## config.mk

```make
export PLATFORM = asap7
export DESIGN_NAME = gemm_stream_engine_flat
export DESIGN_NICKNAME = d
export VERILOG_FILES = /design/src/rtl/gemm_pkg.sv /design/src/rtl/gemm_stream_engine_if.sv /design/src/rtl/gemm_mac.sv /design/src/rtl/gemm_stream_engine.sv /design/src/flat_wrapper.sv
export SDC_FILE = /design/constraint.sdc
export NUM_CORES = 2
export LEC_CHECK = 0
export ABC_AREA = 1
export BUFFER_PORTS_ARGS = -buffer_cell BUFx4_ASAP7_75t_R
export CORE_MARGIN = 1.2
export CORE_UTILIZATION = 55
export CORNER = WC
export DETAILED_ROUTE_END_ITERATION = 7
export GPL_TIMING_DRIVEN = 0
export HOLD_SLACK_MARGIN = 6.0
export PLACE_DENSITY = 0.71
export SETUP_SLACK_MARGIN = 10.0
export SLEW_MARGIN = 40
export SYNTH_ARGS = -nofsm -noshare
export SYNTH_HDL_FRONTEND = slang
export SYNTH_SLANG_ARGS = --single-unit
```

## constraint.sdc

```tcl
# times in ps, capacitances in fF
create_clock -name iclk -period 2760 [get_ports iclk]
set_input_delay 138 -clock iclk [delete_from_list [all_inputs] [get_ports iclk]]
set_output_delay 138 -clock iclk [all_outputs]
set_load 3 [all_outputs]
```

## src/rtl/gemm_pkg.sv

```systemverilog
// Shared types and helpers for the streaming GEMM engine: FSM encoding,
// default geometry, index-width helper and the result saturation function.
package gemm_pkg;

    typedef enum logic [2:0] {
        IDLE,
        LOAD_A,
        LOAD_B,
        LOAD_C,
        MAC,
        SCALE,
        OUT
    } state_t;

    localparam int DEF_DATA_WIDTH = 16;
    localparam int DEF_FRAC_BITS  = 8;
    localparam int DEF_DIM_M      = 4;
    localparam int DEF_DIM_N      = 4;
    localparam int DEF_DIM_K      = 4;
    localparam int DEF_ACC_WIDTH  = 40;

    // Wide enough for any legal ACC_WIDTH + DATA_WIDTH + 1 intermediate sum
    localparam int SAT_W = 128;

    function automatic int idx_w(input int depth);
        return (depth > 1) ? $clog2(depth) : 1;
    endfunction

    function automatic int max3(input int a, input int b, input int c);
        int m;
        m = (a > b) ? a : b;
        return (m > c) ? m : c;
    endfunction

    // Clamp x to the signed range of a dw-bit word, returned sign-extended
    function automatic logic signed [SAT_W-1:0] sat_to_data(
        input logic signed [SAT_W-1:0] x,
        input int                      dw
    );
        logic signed [SAT_W-1:0] hi;
        logic signed [SAT_W-1:0] lo;
        hi = (SAT_W'(1) <<< (dw - 1)) - SAT_W'(1);
        lo = -hi - SAT_W'(1);
        if (x > hi) begin
            return hi;
        end
        if (x < lo) begin
            return lo;
        end
        return x;
    endfunction

endpackage

```

## src/rtl/gemm_stream_engine_if.sv

```systemverilog
// Operand input stream and result output stream of the GEMM engine.
// The engine uses the slave view; the producer/consumer uses master.
interface gemm_stream_engine_if #(
    parameter int DATA_WIDTH = gemm_pkg::DEF_DATA_WIDTH
);
    logic                         in_valid;
    logic                         in_ready;
    logic signed [DATA_WIDTH-1:0] in_data;
    logic                         out_valid;
    logic                         out_ready;
    logic signed [DATA_WIDTH-1:0] out_data;

    modport master (
        output in_valid, in_data, out_ready,
        input  in_ready, out_valid, out_data
    );

    modport slave (
        input  in_valid, in_data, out_ready,
        output in_ready, out_valid, out_data
    );
endinterface

```

## src/rtl/gemm_mac.sv

```systemverilog
// Signed multiply-accumulate: full-width product sign-extended into the
// accumulator; clr restarts the sum with the current product.
module gemm_mac #(
    parameter int DATA_WIDTH = 16,
    parameter int ACC_WIDTH  = 40
) (
    input  logic                         clk,
    input  logic                         rst_n,
    input  logic                         clr,
    input  logic                         en,
    input  logic signed [DATA_WIDTH-1:0] a,
    input  logic signed [DATA_WIDTH-1:0] b,
    output logic signed [ACC_WIDTH-1:0]  acc
);
    logic signed [2*DATA_WIDTH-1:0] prod;
    logic signed [ACC_WIDTH-1:0]    prod_ext;
    logic signed [ACC_WIDTH-1:0]    acc_reg;

    assign prod     = a * b;
    assign prod_ext = ACC_WIDTH'(prod);

    always_ff @(posedge clk) begin
        if (!rst_n) begin
            acc_reg <= '0;
        end else if (en) begin
            acc_reg <= clr ? prod_ext : acc_reg + prod_ext;
        end
    end

    assign acc = acc_reg;
endmodule

```

## src/rtl/gemm_stream_engine.sv

```systemverilog
// Streaming fixed-point GEMM: R = alpha*(A x B) + beta*C, operands loaded
// row-major A, B, C over one stream, one MAC per cycle, results streamed out.
module gemm_stream_engine
    import gemm_pkg::*;
#(
    parameter int DATA_WIDTH = DEF_DATA_WIDTH,
    parameter int FRAC_BITS  = DEF_FRAC_BITS,
    parameter int DIM_M      = DEF_DIM_M,
    parameter int DIM_N      = DEF_DIM_N,
    parameter int DIM_K      = DEF_DIM_K,
    parameter int ACC_WIDTH  = DEF_ACC_WIDTH
) (
    input  logic                         iclk,
    input  logic                         irst_n,
    input  logic                         istart,
    input  logic signed [DATA_WIDTH-1:0] alpha,
    input  logic signed [DATA_WIDTH-1:0] beta,
    gemm_stream_engine_if.slave          bus,
    output logic                         obusy,
    output logic                         odone,
    output logic                         osat
);
    localparam int A_DEPTH = DIM_M * DIM_K;
    localparam int B_DEPTH = DIM_K * DIM_N;
    localparam int C_DEPTH = DIM_M * DIM_N;
    localparam int A_AW    = idx_w(A_DEPTH);
    localparam int B_AW    = idx_w(B_DEPTH);
    localparam int C_AW    = idx_w(C_DEPTH);
    localparam int LD_W    = idx_w(max3(A_DEPTH, B_DEPTH, C_DEPTH));
    localparam int I_W     = idx_w(DIM_M);
    localparam int J_W     = idx_w(DIM_N);
    localparam int K_W     = idx_w(DIM_K);
    localparam int SUM_W   = ACC_WIDTH + DATA_WIDTH + 1;

    state_t state_reg, state_next;
    logic [LD_W-1:0] ld_cnt_reg;
    logic [I_W-1:0]  i_reg;
    logic [J_W-1:0]  j_reg;
    logic [K_W-1:0]  k_reg;
    logic signed [DATA_WIDTH-1:0] alpha_reg, beta_reg, out_data_reg;
    logic out_valid_reg, obusy_reg, odone_reg, osat_reg;

    logic signed [DATA_WIDTH-1:0] a_mem [A_DEPTH];
    logic signed [DATA_WIDTH-1:0] b_mem [B_DEPTH];
    logic signed [DATA_WIDTH-1:0] c_mem [C_DEPTH];

    logic in_ready, ld_end, in_fire, out_fire, k_last, elem_last, start_ok;
    logic signed [DATA_WIDTH-1:0] a_op, b_op, c_op;
    logic signed [ACC_WIDTH-1:0]  acc, dot;
    logic signed [SUM_W-1:0]      t1, t2, sum;
    logic signed [SAT_W-1:0]      sum_ext, sat_val;
    logic                         sat_hit;

    assign in_fire   = in_ready && bus.in_valid;
    assign out_fire  = (state_reg == OUT) && bus.out_ready;
    assign k_last    = (k_reg == K_W'(DIM_K - 1));
    assign elem_last = (i_reg == I_W'(DIM_M - 1)) && (j_reg == J_W'(DIM_N - 1));
    assign start_ok  = (state_reg == IDLE) && istart;

    always_comb begin
        state_next = state_reg;
        in_ready   = 1'b0;
        ld_end     = 1'b0;
        case (state_reg)
            IDLE: begin
                if (istart) state_next = LOAD_A;
            end
            LOAD_A: begin
                in_ready = 1'b1;
                ld_end   = (ld_cnt_reg == LD_W'(A_DEPTH - 1));
                if (bus.in_valid && ld_end) state_next = LOAD_B;
            end
            LOAD_B: begin
                in_ready = 1'b1;
                ld_end   = (ld_cnt_reg == LD_W'(B_DEPTH - 1));
                if (bus.in_valid && ld_end) state_next = LOAD_C;
            end
            LOAD_C: begin
                in_ready = 1'b1;
                ld_end   = (ld_cnt_reg == LD_W'(C_DEPTH - 1));
                if (bus.in_valid && ld_end) state_next = MAC;
            end
            MAC: begin
                if (k_last) state_next = SCALE;
            end
            SCALE: begin
                state_next = OUT;
            end
            OUT: begin
                if (bus.out_ready) state_next = elem_last ? IDLE : MAC;
            end
            default: state_next = IDLE;
        endcase
    end

    // Operand buffers carry no reset; they are always reloaded before use
    always_ff @(posedge iclk) begin
        if (irst_n && in_fire) begin
            case (state_reg)
                LOAD_A:  a_mem[A_AW'(ld_cnt_reg)] <= bus.in_data;
                LOAD_B:  b_mem[B_AW'(ld_cnt_reg)] <= bus.in_data;
                LOAD_C:  c_mem[C_AW'(ld_cnt_reg)] <= bus.in_data;
                default: ;
            endcase
        end
    end

    assign a_op = a_mem[A_AW'(int'(i_reg) * DIM_K + int'(k_reg))];
    assign b_op = b_mem[B_AW'(int'(k_reg) * DIM_N + int'(j_reg))];
    assign c_op = c_mem[C_AW'(int'(i_reg) * DIM_N + int'(j_reg))];

    gemm_mac #(
        .DATA_WIDTH (DATA_WIDTH),
        .ACC_WIDTH  (ACC_WIDTH)
    ) u_mac (
        .clk   (iclk),
        .rst_n (irst_n),
        .clr   (k_reg == '0),
        .en    (state_reg == MAC),
        .a     (a_op),
        .b     (b_op),
        .acc   (acc)
    );

    // Scale stage: every shift is arithmetic, i.e. truncation toward -inf
    assign dot     = acc >>> FRAC_BITS;
    assign t1      = (SUM_W'(alpha_reg) * SUM_W'(dot)) >>> FRAC_BITS;
    assign t2      = (SUM_W'(beta_reg) * SUM_W'(c_op)) >>> FRAC_BITS;
    assign sum     = t1 + t2;
    assign sum_ext = SAT_W'(sum);
    assign sat_val = sat_to_data(sum_ext, DATA_WIDTH);
    assign sat_hit = (sat_val != sum_ext);

    always_ff @(posedge iclk) begin
        if (!irst_n) begin
            state_reg     <= IDLE;
            ld_cnt_reg    <= '0;
            i_reg         <= '0;
            j_reg         <= '0;
            k_reg         <= '0;
            alpha_reg     <= '0;
            beta_reg      <= '0;
            out_data_reg  <= '0;
            out_valid_reg <= 1'b0;
            obusy_reg     <= 1'b0;
            odone_reg     <= 1'b0;
            osat_reg      <= 1'b0;
        end else begin
            state_reg <= state_next;
            odone_reg <= 1'b0;
            if (start_ok) begin
                alpha_reg  <= alpha;
                beta_reg   <= beta;
                obusy_reg  <= 1'b1;
                osat_reg   <= 1'b0;
                ld_cnt_reg <= '0;
                i_reg      <= '0;
                j_reg      <= '0;
                k_reg      <= '0;
            end
            if (in_fire) begin
                ld_cnt_reg <= ld_end ? '0 : ld_cnt_reg + LD_W'(1);
            end
            if (state_reg == MAC) begin
                k_reg <= k_last ? '0 : k_reg + K_W'(1);
            end
            if (state_reg == SCALE) begin
                out_data_reg  <= sat_val[DATA_WIDTH-1:0];
                out_valid_reg <= 1'b1;
                if (sat_hit) osat_reg <= 1'b1;
            end
            if (out_fire) begin
                out_valid_reg <= 1'b0;
                if (elem_last) begin
                    obusy_reg <= 1'b0;
                    odone_reg <= 1'b1;
                    i_reg     <= '0;
                    j_reg     <= '0;
                end else if (j_reg == J_W'(DIM_N - 1)) begin
                    j_reg <= '0;
                    i_reg <= i_reg + I_W'(1);
                end else begin
                    j_reg <= j_reg + J_W'(1);
                end
            end
        end
    end

    assign bus.in_ready  = in_ready;
    assign bus.out_valid = out_valid_reg;
    assign bus.out_data  = out_data_reg;
    assign obusy         = obusy_reg;
    assign odone         = odone_reg;
    assign osat          = osat_reg;
endmodule

```

## src/flat_wrapper.sv

```systemverilog
// flat-port wrapper written by rule: the top's interface ports become plain ports
module gemm_stream_engine_flat import gemm_pkg::*;
#(
    parameter int DATA_WIDTH = DEF_DATA_WIDTH,
    parameter int FRAC_BITS  = DEF_FRAC_BITS,
    parameter int DIM_M      = DEF_DIM_M,
    parameter int DIM_N      = DEF_DIM_N,
    parameter int DIM_K      = DEF_DIM_K,
    parameter int ACC_WIDTH  = DEF_ACC_WIDTH
)
  (iclk, irst_n, istart, alpha, beta, obusy, odone, osat, bus_in_valid, bus_in_data, bus_out_ready, bus_in_ready, bus_out_valid, bus_out_data);
  gemm_stream_engine_if #(.DATA_WIDTH(DATA_WIDTH)) bus_i ();
  input  logic iclk;
  input  logic irst_n;
  input  logic istart;
  input  logic signed [DATA_WIDTH-1:0] alpha;
  input  logic signed [DATA_WIDTH-1:0] beta;
  output logic obusy;
  output logic odone;
  output logic osat;
  input wire logic [$bits(bus_i.in_valid)-1:0] bus_in_valid;
  input wire logic [$bits(bus_i.in_data)-1:0] bus_in_data;
  input wire logic [$bits(bus_i.out_ready)-1:0] bus_out_ready;
  output wire logic [$bits(bus_i.in_ready)-1:0] bus_in_ready;
  output wire logic [$bits(bus_i.out_valid)-1:0] bus_out_valid;
  output wire logic [$bits(bus_i.out_data)-1:0] bus_out_data;
  assign bus_i.in_valid = bus_in_valid;
  assign bus_i.in_data = bus_in_data;
  assign bus_i.out_ready = bus_out_ready;
  assign bus_in_ready = bus_i.in_ready;
  assign bus_out_valid = bus_i.out_valid;
  assign bus_out_data = bus_i.out_data;
  gemm_stream_engine #(.DATA_WIDTH(DATA_WIDTH), .FRAC_BITS(FRAC_BITS), .DIM_M(DIM_M), .DIM_N(DIM_N), .DIM_K(DIM_K), .ACC_WIDTH(ACC_WIDTH)) u_core (.iclk(iclk), .irst_n(irst_n), .istart(istart), .alpha(alpha), .beta(beta), .bus(bus_i), .obusy(obusy), .odone(odone), .osat(osat));
endmodule
```

==> out/qor.yml <==
routed_wl_mm: 33.2
cts_buffers: 52
r2r-start: "u_core.j_reg[0]"
grt_overflow: 0
netlist_instances: 11174
endpoint: "u_core.bus.out_data[11]"
timing.final.crit_share_pct: 96.6
vias: 91644
cp_data_required_time_ps: 2864
cts.path.max_buffers: 3
drt_iter0_markers: 1906
final_nets: 12293
syn-num-nets: 12144
worstSetupStartpoint: "u_core.j_reg[0]"
syn_to_final_growth_pct: 4.36
drive_gt1_share_pct: 21.5
hold_viol_final: 0
io_buffers: 68
mostFrequentLayoutCells: "2547 x INVx1, 1613 x NOR2x1, 999 x AO21x1, 917 x FAx1, 873 x DFFHQNx1"
dr.pass1.iters: 6
max_stage_delay_ps: 99
wl_per_cell_um: 2.81
core_sq_um: 2220
r2r_end: "u_core.bus.out_data[11]"
cts_sinks: 873
place_inst: 11689
fin_worst_skew_ps: 19.9
die-area_sq_um: 2470
top_regs: "u_core.a_mem (256), u_core.b_mem (256), u_core.c_mem (256)"
period_needed_ps: 2667
antenna_left: 0
grt_pass1_wl_mm: 49.1
cap_violations: 0
die_h_um: 49.7
max-slew-margin-rel_pct: 39.5
synth.avg_cell_area_sq_um: 0.110
grt_pass1_vias: 83015
synth.yosys.seq_area_share_pct: 20.7
critical_path_class: "reg2reg"
synthDominantCellAreaShare_pct: 20.7
start_util_pct: 55.5
h-tree-depth: 2
crit_fanout: 10
synth.largest_area_cell: "DFFHQNx1"
root_buffer: "BUFx16f"
rsz0062_at_grt: "no"
finalSetupViolations: 0
worst_pin_slew_ps: 193
synthTopCellsByArea: "DFFHQNx1 21%, FAx1 15%, NOR2x1 11%"
worst_path_max_delay_cell: "FAx1"
hold_depth: 2
report.final.slew_viol_count: 0
clk_pin_slew_worst_paths_ps: 22
grtUsageTotal_pct: 15.9
timing.fmax_mhz: 375
grt_max_degree: 24
reg2reg_slack_ps: 93
worstPathArrival_ps: 2770
cp-end-kind: "flip-flop"
cts_hold_buffers: 0
num_antenna_cells: 0
gp_congestion: 0.661
tns_ps: 0
reg2regPathDepth: 51
outcome: "completed"
synth_area_sq_um: 1230
whs_ps: 46.0
yosys_warnings: 1
critPathLaunchType: "flip-flop"
drc: 0
die_w_um: 49.7
hpwl_mm: 27.1
worstSkewPairLatency_ps: 140
synth.distinct_cells: 46
num_io_pins: 74
layout_commonest_cell: "INVx1"
cts_tree: "built"
stdcell_count: 11803
row_count: 174
avgViaCountPerCell: 7.76
min-delay-path-class: "in2reg"
yosys_register_bits: 873
-- Yosys cell counts, drive strengths merged --
| cell | n |
|---|---|
| NAND2 | 772 |
| AOI21 | 332 |
| AND4 | 5 |
| NOR3 | 29 |
| AND5 | 1 |
| AO22 | 103 |
| OA22 | 6 |
| AOI221 | 9 |
| AOI211 | 12 |
| AO32 | 33 |
| AND2 | 537 |
| DFFHQN | 873 |
| AND3 | 113 |
| OR4 | 6 |
| OA211 | 29 |
| OAI22 | 13 |
| OAI21 | 329 |
| OA21 | 487 |
| XNOR2 | 64 |
| BUF | 612 |
| MAJ | 32 |
| XOR2 | 427 |
| NAND3 | 64 |
| OR3 | 49 |
| AO21 | 999 |
| NOR2 | 1628 |
| FA | 917 |
| AOI22 | 40 |
| OR2 | 16 |
| INV | 2562 |
| AO221 | 75 |
-- stage by stage --
| step | utilization (%) | area (sq um) | setup slack [ps] |
|---|---|---|---|
| 2_1_floorplan | - | 1230 | 295 |
| 3_3_place_gp | 56.4 | 1250 | -100 |
| 3_5_place_dp | 56.4 | 1250 | 15.7 |
| 4_1_cts | 57.9 | 1280 | 13.6 |
| 5_1_grt | 57.9 | 1290 | 9.46 |
| 6_report | 57.9 | 1290 | 93.4 |
-- metal layers --
| layer | vias up | wire (um) | global-route usage (%) |
|---|---|---|---|
| M3 | 7228 | 16600 | 33.6 |
| M4 | 686 | 4750 | 4.15 |
| M7 | - | 40 | 0.131 |
| M5 | 32 | 1250 | 3.60 |
| M1 | 32087 | - | - |
| M2 | 51605 | 10500 | 35.7 |
| M6 | 6 | 66 | 0.222 |
-- area by class of cell --
cell class | instances | area (sq um)
tap | 436 | 12.7
multi-input combinational | 7127 | 819
inverter | 2562 | 112
sequential | 873 | 255
fill | 11964 | 934
buffer | 607 | 46.4
timing repair buffer | 100 | 9.43
clock buffer | 85 | 28.0
clock inverter | 13 | 3.79
-- critical path, delay by kind of cell (launching register included) --
family | cells | cell delay (ps)
compound gates | 13 | 529
fa+ha+maj | 5 | 414
simple gates | 13 | 468
flops | 1 | 90
buf+inv | 15 | 774
xor+xnor | 5 | 305
-- worst min-delay path by stage --
stage	start	to	slack, ps
finish	beta[4]	u_core.beta_reg[4]	46
global route	beta[4]	u_core.beta_reg[4]	39
CTS	beta[4]	u_core.beta_reg[4]	34
detailed placement	u_core.a_mem[9][1]	u_core.a_mem[9][1]	96
global placement	u_core.a_mem[14][14]	u_core.a_mem[14][14]	96
floorplan	u_core.a_mem[13][14]	u_core.a_mem[13][14]	94
-- logic make-up after synthesis --
group	synth area share [%]
buf+inv	12.9
fa+ha+maj	15.5
xor+xnor	6.39
compound gates	21.0
simple gates	23.6
flops	20.7
-- what timing repair did --
action,in CTS,in global routing
gates resized for setup,0,7
setup buffers,0,15
setup endpoints to repair,0,17
Power is left out: the tool's default activity adds up to more than one toggle a clock period on the data nets, which glitch-free logic cannot reach.
